[config.mk]
export PLATFORM = ihp-sg13g2
export DESIGN_NAME = procfix_stream_io
export DESIGN_NICKNAME = d
export VERILOG_FILES = /design/src/rtl/procfix_stream_io.sv
export SDC_FILE = /design/constraint.sdc
export NUM_CORES = 1
export LEC_CHECK = 0
export BUFFER_PORTS_ARGS = -buffer_cell sg13g2_buf_2
export CAP_MARGIN = 10
export CORE_ASPECT_RATIO = 1.5
export CORE_UTILIZATION = 42
export DETAILED_ROUTE_END_ITERATION = 16
export PLACE_DENSITY_LB_ADDON = 0.12
export SYNTH_ARGS = -nofsm -noshare
export SYNTH_HDL_FRONTEND = slang
export SYNTH_SLANG_ARGS = --single-unit
[constraint.sdc]
create_clock -name clk -period 1.45 [get_ports clk]
set_clock_uncertainty 0.1 [all_clocks]
set_input_delay 0.0725 -clock clk [delete_from_list [all_inputs] [get_ports clk]]
set_output_delay 0.0725 -clock clk [all_outputs]
set_load 0.005 [all_outputs]
[src/rtl/procfix_stream_io.sv]
// Stream-side I/O responder for the fixed-point soft processor.
// Port 0 bridges FIFO-buffered streams; port 1 is a status/control register.
//
// Ports:
//   clk      system clock, rising edge
//   rst      synchronous reset, active-low
//   req_in   processor input-port read strobes (one-hot or zero)
//   io_in    data returned to processor (combinational)
//   out_en   processor output-port write strobes (one-hot or zero)
//   io_out   data written by processor
//   s_data   upstream stream data
//   s_valid  upstream data valid
//   s_ready  input FIFO can accept
//   m_data   downstream stream data (registered)
//   m_valid  downstream data valid (registered)
//   m_ready  downstream accepts
module procfix_stream_io #(
    parameter int NUBITS = 31,
    parameter int FDEPTH = 8
) (
    input  logic              clk,
    input  logic              rst,
    input  logic [1:0]        req_in,
    output logic [NUBITS-1:0] io_in,
    input  logic [1:0]        out_en,
    input  logic [NUBITS-1:0] io_out,
    input  logic [NUBITS-1:0] s_data,
    input  logic              s_valid,
    output logic              s_ready,
    output logic [NUBITS-1:0] m_data,
    output logic              m_valid,
    input  logic              m_ready
);

    localparam int AW = $clog2(FDEPTH);
    localparam int C  = AW + 1;

    // ---------------- state ----------------
    logic [NUBITS-1:0] in_mem [FDEPTH];
    logic [AW-1:0]     in_wr;
    logic [AW-1:0]     in_rd;
    logic [C-1:0]      in_count;

    logic [NUBITS-1:0] out_mem [FDEPTH];
    logic [AW-1:0]     out_wr;
    logic [AW-1:0]     out_rd;
    logic [C-1:0]      out_count;

    logic              udf;
    logic              ovf;

    // ---------------- next state ----------------
    logic [AW-1:0]     in_wr_nxt;
    logic [AW-1:0]     in_rd_nxt;
    logic [C-1:0]      in_count_nxt;
    logic [AW-1:0]     out_wr_nxt;
    logic [AW-1:0]     out_rd_nxt;
    logic [C-1:0]      out_count_nxt;
    logic [NUBITS-1:0] m_data_nxt;
    logic              m_valid_nxt;
    logic              udf_nxt;
    logic              ovf_nxt;

    // ---------------- events ----------------
    logic in_full;
    logic in_empty;
    logic out_full;
    logic flush;
    logic clr;
    logic in_push;
    logic in_pop;
    logic udf_evt;
    logic out_push;
    logic out_pop;
    logic ovf_evt;

    logic [NUBITS-1:0] status;

    assign in_full  = (in_count == C'(FDEPTH));
    assign in_empty = (in_count == '0);
    assign out_full = (out_count == C'(FDEPTH));

    assign flush = out_en[1] & io_out[1];
    assign clr   = out_en[1] & io_out[0];

    // Readiness depends only on fullness, so a same-cycle pop never
    // opens a slot for a push while full.
    assign s_ready = rst & ~in_full;

    assign in_push = s_valid & s_ready;
    assign in_pop  = req_in[0] & ~in_empty;
    assign udf_evt = req_in[0] & in_empty;

    assign out_push = out_en[0] & ~out_full;
    assign ovf_evt  = out_en[0] & out_full;
    assign out_pop  = m_valid & m_ready;

    // ---------------- status word / read mux ----------------
    always_comb begin
        status            = '0;
        status[C-1:0]     = in_count;
        status[2*C-1:C]   = out_count;
        status[2*C]       = udf;
        status[2*C+1]     = ovf;
    end

    always_comb begin
        io_in = '0;
        if (req_in[1]) begin
            io_in = status;
        end else if (!in_empty) begin
            io_in = in_mem[in_rd];
        end
    end

    // ---------------- next-state logic ----------------
    always_comb begin
        in_wr_nxt     = in_wr + AW'(in_push);
        in_rd_nxt     = in_rd + AW'(in_pop);
        in_count_nxt  = in_count + C'(in_push) - C'(in_pop);

        out_wr_nxt    = out_wr + AW'(out_push);
        out_rd_nxt    = out_rd + AW'(out_pop);
        out_count_nxt = out_count + C'(out_push) - C'(out_pop);

        udf_nxt = udf;
        if (clr) begin
            udf_nxt = 1'b0;
        end
        if (udf_evt) begin
            udf_nxt = 1'b1;
        end

        ovf_nxt = ovf;
        if (clr) begin
            ovf_nxt = 1'b0;
        end
        if (ovf_evt) begin
            ovf_nxt = 1'b1;
        end

        if (flush) begin
            in_wr_nxt     = '0;
            in_rd_nxt     = '0;
            in_count_nxt  = '0;
            out_wr_nxt    = '0;
            out_rd_nxt    = '0;
            out_count_nxt = '0;
            udf_nxt       = clr ? 1'b0 : udf;
            ovf_nxt       = clr ? 1'b0 : ovf;
        end

        // m_data mirrors the next head. If that slot is being written
        // this cycle (FIFO otherwise empty), forward io_out directly.
        m_valid_nxt = (out_count_nxt != '0);
        m_data_nxt  = m_data;
        if (m_valid_nxt) begin
            if (out_push && (out_wr == out_rd_nxt)) begin
                m_data_nxt = io_out;
            end else begin
                m_data_nxt = out_mem[out_rd_nxt];
            end
        end
    end

    // ---------------- storage ----------------
    always_ff @(posedge clk) begin
        if (rst && in_push && !flush) begin
            in_mem[in_wr] <= s_data;
        end
        if (rst && out_push && !flush) begin
            out_mem[out_wr] <= io_out;
        end
    end

    // ---------------- registers ----------------
    always_ff @(posedge clk) begin
        if (!rst) begin
            in_wr     <= '0;
            in_rd     <= '0;
            in_count  <= '0;
            out_wr    <= '0;
            out_rd    <= '0;
            out_count <= '0;
            udf       <= 1'b0;
            ovf       <= 1'b0;
            m_valid   <= 1'b0;
            m_data    <= '0;
        end else begin
            in_wr     <= in_wr_nxt;
            in_rd     <= in_rd_nxt;
            in_count  <= in_count_nxt;
            out_wr    <= out_wr_nxt;
            out_rd    <= out_rd_nxt;
            out_count <= out_count_nxt;
            udf       <= udf_nxt;
            ovf       <= ovf_nxt;
            m_valid   <= m_valid_nxt;
            m_data    <= m_data_nxt;
        end
    end

endmodule

======== Yosys cells after proc, flatten, opt, wreduce, memory -nomap -nowiden ========
Memories as Yosys holds them, arrays and structs flattened. A register that Yosys moved wholly into a read port is not among the register bits.
Cells that the tools add are included.
operators by class
  $add $sub $neg .......................... 8
  $mul .................................... 0
  div/mod/pow operators ................... 0
  magnitude comparators ................... 0
  equal/unequal tests ..................... 2
  shift-type cells ........................ 0
  mux-type cells .......................... 15
  bitwise operators ....................... 13
  reductions and logical operators ........ 9
operator list
  operator                               count
  two-way mux 31 bit                     2
  adder 3 x 1 -> 3 bit                   4
  two-way mux 1 bit                      10
  bitwise AND 1 bit                      9
  adder 4 x 1 -> 4 bit                   2
  == test 4 bit (second input constant)  2
  subtractor 4 x 1 -> 4 bit              2
  two-way mux 3 bit                      2
  logical AND 1 bit                      4
  logical NOT 4 bit                      1
  two-way mux 4 bit                      1
  inverter 1 bit                         4
  nonzero test 4 bit                     1
  logical NOT 1 bit                      2
  OR reduction 2 bit                     1
word-level totals
  bits in registers ....................... 23
  bits in latches ......................... 0
  memory bits (writable) .................. 496
  bits in read-only memories .............. 0
  bits of input ports ..................... 70
  output and inout bits ................... 64
  word-level logic and storage cells ...... 58
  memories ................................ 2
memories
  memory   depth  bits a word  read ports  clocked after memory_dff  wr ports  line  RTL
  in_mem   8      31           1           1                         1         39    logic [NUBITS-1:0] in_mem [FDEPTH];
  out_mem  8      31           1           1                         1         44    logic [NUBITS-1:0] out_mem [FDEPTH];

======== Logic depth before layout (Yosys ltp) ========
Gate-level depths: netlist of run 1.
  depth in word-level cells ............... 8
  mapped depth ............................ 11
  gate-level depth less buffers ........... 6

======== Worst setup path before layout of run 1 ========
OpenSTA, ideal clock, no wires.
  path type ............................... register to register
  start ................................... register out_rd[1]
  end ..................................... register m_data[0], read port of out_mem
  arrival time ............................ 1264 ps
  data required time ...................... 1223 ps
  slack ................................... -41 ps
  cell stages (with the launch flop) ...... 12
  buffers on the path ..................... 5
  clock period less this slack ............ 1491 ps
  cell sequence ........................... dfrbpq_1 -> buf_16 -> nand4_1 -> buf_4 -> xnor2_1 -> nand2_2 -> buf_8 -> buf_16 -> buf_16 -> a221oi_1 -> or4_1 -> o21ai_1
on the way
  longest elaborated chain between the ends .. 2
RTL lines
  element                 line  RTL
  from (decl)             46    logic [AW-1:0] out_rd;
  from (signal assigned)  194   out_rd <= out_rd_nxt;
  adder 3 x 1 -> 3 bit    123   out_rd_nxt = out_rd + AW'(out_pop);
  two-way mux 3 bit       142   if (flush) begin
  to (decl)               30    output logic [NUBITS-1:0] m_data,
No other way between the ends.
A chain may end at the register's enable or synchronous reset.

======== Worst setup path in the final report of run 1 ========
  start ................................... register out_rd[1]
  end ..................................... register m_data[25], read port of out_mem
Same word-level chain as after synthesis.

==> flow_summary_export.csv, run 1 <==
group,metric,value,unit
outcome,outcome,"finished with violations",
outcome,violations,"max-fanout violations, negative setup slack",
place,hpwl,72.2,mm
timing,finalCritPeriodShare,1.09,
critical_path,critPathLaunchType,"flip-flop",
synthesis,yosysUniqueCellTypes,38,
pwr,powerDensity,653,nW/um^2
route,ant_nets,0,
cts,clkTransAtPathRegs,0.03,ns
route,wl_per_cell,32.4,microns
synthesis,synth_common_cells,"550 x dfrbpq_1, 497 x mux2_1, 130 x and2_1, 111 x a221oi_1, 99 x buf_1",
route,firstDrtPassIters,5,
grt,grt_pass1_vias,19400,
grt,grtUsageTotal,0.0896,
finish,fill_cells,5843,
timing,finalSetupTns,-3.78,ns
floorplanning,core,114000,sq um
pwr,static-leakage-power,3750,nW
critical_path,path_delay_family,"buffers and inverters",
hold_path,hp-class,"in2reg",
synthesis,synth_seq_cells,550,
critical_path,crit_path_max_fanout,8,
finish,layout.nets,3053,
critical_path,max_stage_delay,0.18,ns
place,dpl-instance-area,55800,sq um
route,drt-total-wl,97.0,mm
finish,drive_above_1_share,0.180,
synthesis,syn_area,48700,sq um
timing,tightest_slew,0.244,ns
critical_path,worst_ep_arrival_time,1.69,ns
finish,multi_input_area,18500,sq um
critical_path,crit_top_cell,"buf_4",
grt,grt_max_degree,17,
grt,grt_pass1_wl,147,mm
synthesis,synth.area.top_cells,"dfrbpq_1 55%, mux2_1 19%, mux4_1 5.2%",
cts,cts_tree,"done",
hold_path,whs_path_depth,5,
hold_path,holdPathEnd,"m_data[1]$_SDFFE_PN0P_",
timing,slew_violations,0,
timing,hold_viol_final,0,
finish,antennaDiodeCount,0,
route,num_vias,17600,
floorplanning,taps,0,
pwr,total_power,40.9,mW
hold_path,hp-start,"io_out[1]",
finish,seq_area,27000,sq um
timing,drv_fanout,1,
critical_path,reg2reg_from,"out_rd[1]$_SDFF_PN0_",
cts,cts_buffers,86,
critical_path,r2r_end,"m_data[25]$_SDFFE_PN0P_",
critical_path,reg2regPathDepth,10,
critical_path,crit_type,"reg2reg",
synthesis,syn_avg_cell_area,24.3,sq um
synthesis,synth_area_leader_cell,"dfrbpq_1",
cts,h-tree-depth,4,
floorplanning,dieArea,141000,sq um
floorplanning,std_cell_rows,109,
timing,rsz0062_at_grt,"yes",
finish,syn_to_final_growth,28.7,%
floorplanning,io_pins,134,
cts,root_buffer,"buf_16",
cts,cts_buffer_depth,3,
floorplanning,start_util,0.426,
synthesis,synth_top_area_frac,0.553,
place,preCtsSetupSlack,-0.307,ns
critical_path,required,1.56,ns
place,port_buffers,133,
critical_path,crit_chain,"nand4_1 > xnor2_1 > buf_4 > nand2_2 > buf_8 > buf_16 > buf_4 > a221oi_1 > or4_1 > o21ai_1",
place,routabilityCongestion,0.495,
timing,fmax,633,MHz
route,drc,0,
critical_path,slowest_stage,"dfrbpq_2",
grt,antenna_found_initial,0,
critical_path,cp-end-kind,"flip-flop",
synthesis,synth_most_common_cell,"dfrbpq_1",
floorplanning,die_h,452,microns
critical_path,critPathBufInv,4,
route,first_iter_violations,838,
job,max_cap_viol_count,0,
timing,period_needed,1.58,ns
synthesis,synth_cells,2007,
timing,holdWs,0.0611,ns
grt,gr-total-overflow,0,
synthesis,synth-seq-area-share,0.553,
route,vias_per_cell,5.88,
timing,setup_slack,-0.129,ns
pwr,peakVddDrop,10.9,mV
floorplanning,die_w,313,microns
synthesis,ys.flop_type,"dfrbpq_1",
critical_path,startpoint,"out_rd[1]$_SDFF_PN0_",
finish,finalInstanceArea,62700,sq um
timing,slew_headroom,0.903,
critical_path,r2r_slack,-0.13,ns
cts,cts.sinks,550,
cts,clock_latency,0.33,ns
synthesis,synth_warnings,1,
timing,final-setup-viol-count,52,
==> where the power goes <==
group | internal, mW | switching (mW)
logic | 1.91 | 1.40
clock network | 9.71 | 4.76
registers | 22.6 | 0.580
total | 34.2 | 6.74
==> worst min-delay path: stages <==
cell	delay (ns)
buf_2	0.08
buf_1	0.08
and3_1	0.08
a22oi_1	0.08
o21ai_1	0.05
==> sequential cells by signal (all words and copies together), names as in the netlist <==
name and count:
m_valid 1, in_mem 248, ovf 1, in_count 4, m_data 31, out_wr 3, out_mem 248, in_rd 3
out_rd 3, in_wr 3, udf 1, out_count 4
==> per-layer routing <==
layer,vias up,GRT usage,wire [microns]
Metal5,-,0,0
Metal4,0,0,1400
Metal3,210,0.136,40700
Metal2,8126,0.231,54900
Metal1,9259,-,-
==> cell type report <==
cell class | count | area share
clock buffers | 97 | 0.0702
repair buffers | 594 | 0.140
multi-input cells | 1193 | 0.295
clock inverters | 1 | 0.000116
tie cells | 550 | 0.0637
flip-flops and latches | 550 | 0.430
inverters | 8 | 0.000695
==> kinds of logic after synthesis <==
| kind of cell | after synthesis | share of synthesized area |
|---|---|---|
| xor+xnor | 18 | 0.00537 |
| compound gates | 251 | 0.0615 |
| other cells | 1 | 0.000149 |
| simple gates | 361 | 0.0721 |
| buf+inv | 263 | 0.0705 |
| flops | 550 | 0.553 |
| mux | 563 | 0.237 |
==> worst max-delay path by stage <==
stage / to / depth (start not counted) / slack (ns)
finish: m_data[25]$_SDFFE_PN0P_ / 10 / -0.13
global route: io_in[2] / 8 / -0.28
CTS: io_in[3] / 7 / -0.20
detailed placement: m_data[13]$_SDFFE_PN0P_ / 9 / -0.31
global placement: m_data[12]$_SDFFE_PN0P_ / 8 / -0.14
floorplan: m_data[0]$_SDFFE_PN0P_ / 11 / -0.009
==> per-stage QoR <==
| stage | instances | util |
|---|---|---|
| 3_5_place_dp | 2789 | 0.488 |
| 4_1_cts | 2982 | 0.545 |
| 3_3_place_gp | 2788 | 0.488 |
| 6_report | 2993 | 0.548 |
| 2_1_floorplan | 2556 | - |
| 5_1_grt | 2993 | 0.548 |
==> layout by cell type, fill, tap and decap left out, types with 7 or more instances in the layout <==
master,n
tiehi,550
dfrbpq_1,546
mux2_1,497
buf_2,183
buf_1,147
buf_16,129
and2_1,128
buf_8,122
a221oi_1,111
dlygate4sd3_1,67
mux4_1,66
a22oi_1,48
o21ai_1,46
buf_4,43
nand2_1,40
and3_1,32
or4_1,30
nand2b_1,27
nor2_1,26
a21oi_2,23
a21oi_1,20
nand3_1,14
nand2_2,13
xnor2_1,13
nor2b_1,11
inv_1,8
nor3_1,8
nand4_1,7
==> repair_timing <==
item	in CTS	in global routing
pin swaps	63	73
hold buffers	67	0
resized for setup	85	51
setup buffers	30	15
endpoints found under the hold margin	511	0
setup endpoints to repair	114	303
(Power assumes the default switching activity.)
==> run 2: changes to the inputs <==
Settings changed: CTS_BUF_LIST set to sg13g2_buf_4 sg13g2_buf_8, MAX_ROUTING_LAYER set to Metal4.
==> run 2 against run 1 <==
  * Worst setup slack worse by 0.021 ns
  * Die area unchanged
  * First-iteration DRC count up 8.4%
  * Global-route usage up 3.3 points
  * Critical path type is now reg2out
  * Sequential power about the same
  * Utilization down 1.7 points
  * The flow still finishes with violations (max-fanout violations, negative setup slack)
  * Wire length down 0.10%
  * Register-to-register slack about the same
  * Power down 14%
  * Cell count up 0.23%
==> flow_summary_export.csv, run 2 (synthesis gave the netlist of run 1 again) <==
group,metric,value,unit
finish,layout_commonest_cell,"tiehi",
floorplanning,core,114000,sq um
critical_path,reg2regPathDepth,9,
place,routabilityCongestion,0.613,
cts,clkTransAtPathRegs,0.03,ns
pwr,total_power,35.3,mW
floorplanning,taps,0,
route,num_vias,17700,
route,firstDrtPassIters,5,
hold_path,holdPathEnd,"out_rd[1]$_SDFF_PN0_",
finish,layout.nets,3060,
timing,hold_viol_final,0,
critical_path,crit_type,"reg2out",
floorplanning,die_h,452,microns
hold_path,hp-class,"in2reg",
critical_path,critPathLaunchType,"flip-flop",
route,drt-total-wl,96.9,mm
route,ant_nets,0,
cts,clock_latency,0.37,ns
hold_path,hp-start,"m_ready",
critical_path,slowest_stage,"mux4_1",
grt,grtUsageTotal,0.123,
timing,finalCritPeriodShare,1.10,
route,wl_per_cell,32.3,microns
grt,grt_max_degree,17,
floorplanning,std_cell_rows,109,
timing,drv_fanout,1,
timing,final-setup-viol-count,62,
route,first_iter_violations,908,
route,metal2Wirelength,54.7,mm
pwr,peakVddDrop,8.54,mV
place,dpl-instance-area,55800,sq um
route,route.metal4.wl,1.48,mm
critical_path,crit_chain,"buf_8 > buf_16 > buf_16 > mux4_1 > nor2b_2 > a21oi_2 > o21ai_1 > buf_2",
grt,grt_pass1_wl,147,mm
outcome,outcome,"finished with violations",
floorplanning,start_util,0.426,
timing,rsz0062_at_grt,"yes",
job,max_cap_viol_count,0,
finish,stdcell_count,3000,
timing,period_needed,1.60,ns
cts,cts.sinks,550,
route,vias_per_cell,5.91,
grt,antenna_found_initial,0,
critical_path,required,1.28,ns
timing,setup_slack,-0.150,ns
place,port_buffers,133,
hold_path,whs_path_depth,6,
critical_path,crit_path_max_fanout,6,
place,post-place-cells,2789,
critical_path,max_stage_delay,0.20,ns
place,hpwl,72.2,mm
critical_path,path_delay_family,"buffers and inverters",
floorplanning,die_w,313,microns
critical_path,cp-end-kind,"output pin",
cts,cts_tree,"done",
timing,fmax,625,MHz
outcome,violations,"max-fanout violations, negative setup slack",
finish,syn_to_final_growth,24.7,%
grt,gr-total-overflow,0,
timing,slew_headroom,0.896,
floorplanning,io_pins,134,
cts,cts_buffers,86,
critical_path,crit_top_cell,"buf_16",
critical_path,r2r_slack,-0.12,ns
critical_path,worst_ep_arrival_time,1.43,ns
critical_path,critPathBufInv,4,
route,wl_metal3,40.7,mm
finish,finalInstanceArea,60700,sq um
pwr,static-leakage-power,3800,nW
timing,slew_violations,0,
floorplanning,dieArea,141000,sq um
pwr,powerDensity,581,nW/um^2
timing,tightest_slew,0.262,ns
finish,final_cell_mix,"550 x tiehi, 544 x dfrbpq_1, 497 x mux2_1",
critical_path,cp.depth,8,
grt,grt_pass1_vias,19400,
cts,h-tree-depth,4,
cts,root_buffer,"buf_8",
finish,antennaDiodeCount,0,
critical_path,reg2reg_from,"out_rd[1]$_SDFF_PN0_",
finish,drive_above_1_share,0.179,
critical_path,r2r_end,"m_data[10]$_SDFFE_PN0P_",
cts,cts_buffer_depth,3,
finish,reg_top3,"in_mem x248, out_mem x248, m_data x31",
route,drc,0,
[run 2: how the worst max path moves through the flow]
stage | start | end | slack [ns]
2_1_floorplan | out_rd[1]$_SDFF_PN0_ | m_data[0]$_SDFFE_PN0P_ | -0.009
3_3_place_gp | out_rd[1]$_SDFF_PN0_ | m_data[12]$_SDFFE_PN0P_ | -0.14
3_5_place_dp | out_rd[1]$_SDFF_PN0_ | m_data[13]$_SDFFE_PN0P_ | -0.31
4_1_cts | in_rd[2]$_SDFF_PP0_ | io_in[3] | -0.22
5_1_grt | in_rd[2]$_SDFF_PP0_ | io_in[2] | -0.31
6_report | in_rd[2]$_SDFF_PP0_ | io_in[2] | -0.15
[run 2: what timing repair did]
action	4_1_cts	5_1_grt
setup endpoints to repair	115	317
resized for setup	93	43
setup buffers	31	17
endpoints found under the hold margin	531	0
hold buffers	69	0
pin swaps	63	64
[run 2: stage by stage]
stage | utilization | hold WS, ns | TNS [ns] | setup slack [ns]
after floorplan | - | 0.0858 | -0.197 | -0.00895
after global placement | 0.488 | 0.175 | -6.12 | -0.139
after detailed placement | 0.488 | 0.181 | -7.83 | -0.307
after CTS | 0.527 | 0.0593 | -7.35 | -0.224
after global routing | 0.531 | 0.0931 | -14.15 | -0.313
final | 0.531 | 0.124 | -5.85 | -0.150
[run 2: cell type report]
| cell class | instances | area (sq um) |
|---|---|---|
| repair buffers | 601 | 8940 |
| inverters | 8 | 43.5 |
| clock buffers | 97 | 2290 |
| fillers | 6040 | 53600 |
| clock inverters | 1 | 7.26 |
| flip-flops and latches | 550 | 27000 |
| tie cells | 550 | 3990 |
| multi-input cells | 1193 | 18500 |
[run 2: per-layer routing]
layer | part of all wire | up-vias | track usage
Metal4 | 0.015 | 0 | 0
Metal1 | - | 9263 | -
Metal2 | 0.56 | 8209 | 0.231
Metal3 | 0.42 | 244 | 0.135
Metal5 | 0 | - | -
[run 2: power by group]
| part | internal (mW) | switching (mW) | total, mW |
|---|---|---|---|
| registers | 22.5 | 0.579 | 23.1 |
| logic | 1.93 | 1.39 | 3.33 |
| clock network | 4.92 | 3.94 | 8.86 |
[run 2: worst register-to-register path: cells and delay by family, from the launching register on]
family | cells | stage delay [ns]
buffers and inverters | 4 | 0.44
and+or+nand+nor | 2 | 0.39
DFF | 1 | 0.19
AOI/OAI and AO/OA | 2 | 0.18
xor gates and xnor gates | 1 | 0.15
==> run 3: changes to the inputs <==
Clock period 1.45 ns to 1.6 ns, I/O delays scaled along.
==> run 3 against run 2 <==
  * The run still ends with max-fanout violations, negative setup slack unresolved
  * Critical endpoint is now m_data[17]$_SDFFE_PN0P_
  * Die area unchanged
  * Critical path depth up 3
  * Combinational power down 13%
  * Hold slack worse by 0.055 ns
==> flow_summary_export.csv, run 3 (synthesis gave the netlist of run 1 again) <==
group,metric,value,unit
floorplanning,io_pins,134,
critical_path,r2r_slack,-0.02,ns
finish,layout_commonest_cell,"tiehi",
finish,syn_to_final_growth,22.3,%
finish,multi_input_area,18500,sq um
job,max_cap_viol_count,0,
cts,h-tree-depth,4,
place,hpwl,72.0,mm
floorplanning,start_util,0.426,
timing,slew_headroom,0.909,
critical_path,startpoint,"m_valid$_SDFF_PN0_",
critical_path,endpoint,"m_data[17]$_SDFFE_PN0P_",
finish,antennaDiodeCount,0,
cts,clock_latency,0.37,ns
route,drc,0,
grt,gr-total-overflow,0,
finish,finalInstanceArea,59500,sq um
floorplanning,core,114000,sq um
finish,layout.nets,3029,
outcome,violations,"max-fanout violations, negative setup slack",
route,metal2Wirelength,55.9,mm
route,wl_metal3,39.2,mm
timing,hold_viol_final,0,
critical_path,worst_ep_arrival_time,1.76,ns
route,drt-total-wl,96.9,mm
cts,root_buffer,"buf_8",
route,firstDrtPassIters,5,
route,ant_nets,0,
grt,grt_pass1_wl,145,mm
hold_path,hp-class,"in2reg",
critical_path,cp-end-kind,"flip-flop",
grt,grt_pass1_vias,19200,
route,wl_per_cell,32.6,microns
floorplanning,dieArea,141000,sq um
route,num_vias,17400,
timing,rsz0062_at_grt,"yes",
timing,drv_fanout,1,
pwr,powerDensity,536,nW/um^2
cts,cts_buffer_depth,3,
critical_path,required,1.74,ns
outcome,outcome,"finished with violations",
route,first_iter_violations,951,
timing,slew_violations,0,
floorplanning,taps,0,
route,vias_per_cell,5.87,
floorplanning,die_w,313,microns
cts,clkTransAtPathRegs,0.04,ns
critical_path,crit_path_max_fanout,8,
cts,cts_buffers,86,
timing,fmax,619,MHz
timing,holdWs,0.0682,ns
pwr,peakVddDrop,15.4,mV
place,routabilityCongestion,0.618,
critical_path,reg2reg_from,"m_valid$_SDFF_PN0_",
cts,cts_tree,"done",
timing,finalCritPeriodShare,1.01,
grt,grtUsageTotal,0.122,
timing,tightest_slew,0.229,ns
timing,setup_slack,-0.0151,ns
cts,cts.sinks,550,
route,route.metal4.wl,1.79,mm
place,dpl-instance-area,54400,sq um
finish,final_cell_mix,"550 x tiehi, 542 x dfrbpq_1, 497 x mux2_1",
grt,antenna_found_initial,0,
critical_path,reg2regPathDepth,11,
pwr,static-leakage-power,3850,nW
critical_path,r2r_end,"m_data[17]$_SDFFE_PN0P_",
pwr,total_power,31.9,mW
critical_path,crit_type,"reg2reg",
finish,seq_area,27000,sq um
floorplanning,std_cell_rows,109,
timing,final-setup-viol-count,3,
finish,reg_top3,"in_mem x248, out_mem x248, m_data x31",
finish,drive_above_1_share,0.173,
floorplanning,die_h,452,microns
place,port_buffers,133,
finish,fill_cells,6068,
critical_path,critPathLaunchType,"flip-flop",
timing,period_needed,1.62,ns
grt,grt_max_degree,17,
run 3: changes by cell type in the layout (fill, tap and decap cells not counted), sizes merged:
cell	change
buf	-28
dlygate4sd3	-3
run 3: final cells by class:
class,instances,area share
Sequential cell,550,0.453
Clock inverter,1,0.000122
Multi-Input combinational cell,1193,0.311
Inverter,8,0.000762
Tie cell,550,0.0671
Timing Repair Buffer,570,0.130
Clock buffer,97,0.0384
run 3: power by group:
part	internal (mW)	switching [mW]
Sequential	20.4	0.525
Clock	4.46	3.60
Combinational	1.66	1.25
run 3: metal layers:
metal / vias to the layer above / global-route usage / share of wire
Metal1: 9193 / - / -
Metal2: 7997 / 0.234 / 0.58
Metal3: 234 / 0.130 / 0.40
Metal4: 0 / 0.00146 / 0.018
Metal5: - / - / 0
run 3: worst min path at each step:
| stage | to | startpoint | cells after the start | slack, ns |
|---|---|---|---|---|
| 2_1_floorplan | udf$_SDFF_PN0_ | req_in[0] | 2 | 0.09 |
| 3_3_place_gp | out_mem[1][10]$_DFFE_PP_ | io_out[10] | 2 | 0.18 |
| 3_5_place_dp | out_mem[1][10]$_DFFE_PP_ | io_out[10] | 2 | 0.18 |
| 4_1_cts | in_wr[0]$_SDFF_PP0_ | s_valid | 6 | 0.02 |
| 5_1_grt | in_wr[0]$_SDFF_PP0_ | s_valid | 6 | 0.04 |
| 6_report | in_wr[0]$_SDFF_PP0_ | s_valid | 6 | 0.07 |
run 3: what timing repair did:
item,in CTS,in global routing
endpoints found under the hold margin,532,0
setup buffers,21,27
pin swaps,12,72
hold buffers,66,0
gates resized for setup,74,113
endpoints found under the setup margin,61,263
run 3: critical path, stage by stage (launching register included):
cell      delay (ns)
dfrbpq_1        0.18
nand4_1         0.12
buf_1           0.10
xnor2_1         0.12
buf_2           0.11
nand2_2         0.11
buf_8           0.14
buf_16          0.08
buf_16          0.07
a221oi_1        0.15
or4_1           0.15
o21ai_1         0.06
run 3: through the flow:
step	TNS (ns)	cells	util	setup slack [ns]
CTS	-0.419	2947	0.511	-0.0634
floorplan	0	2556	-	0.109
detailed placement	-5.67	2764	0.476	-0.323
finish	-0.0370	2969	0.521	-0.0151
global placement	-0.144	2763	0.476	-0.0275
global route	-4.88	2969	0.521	-0.139
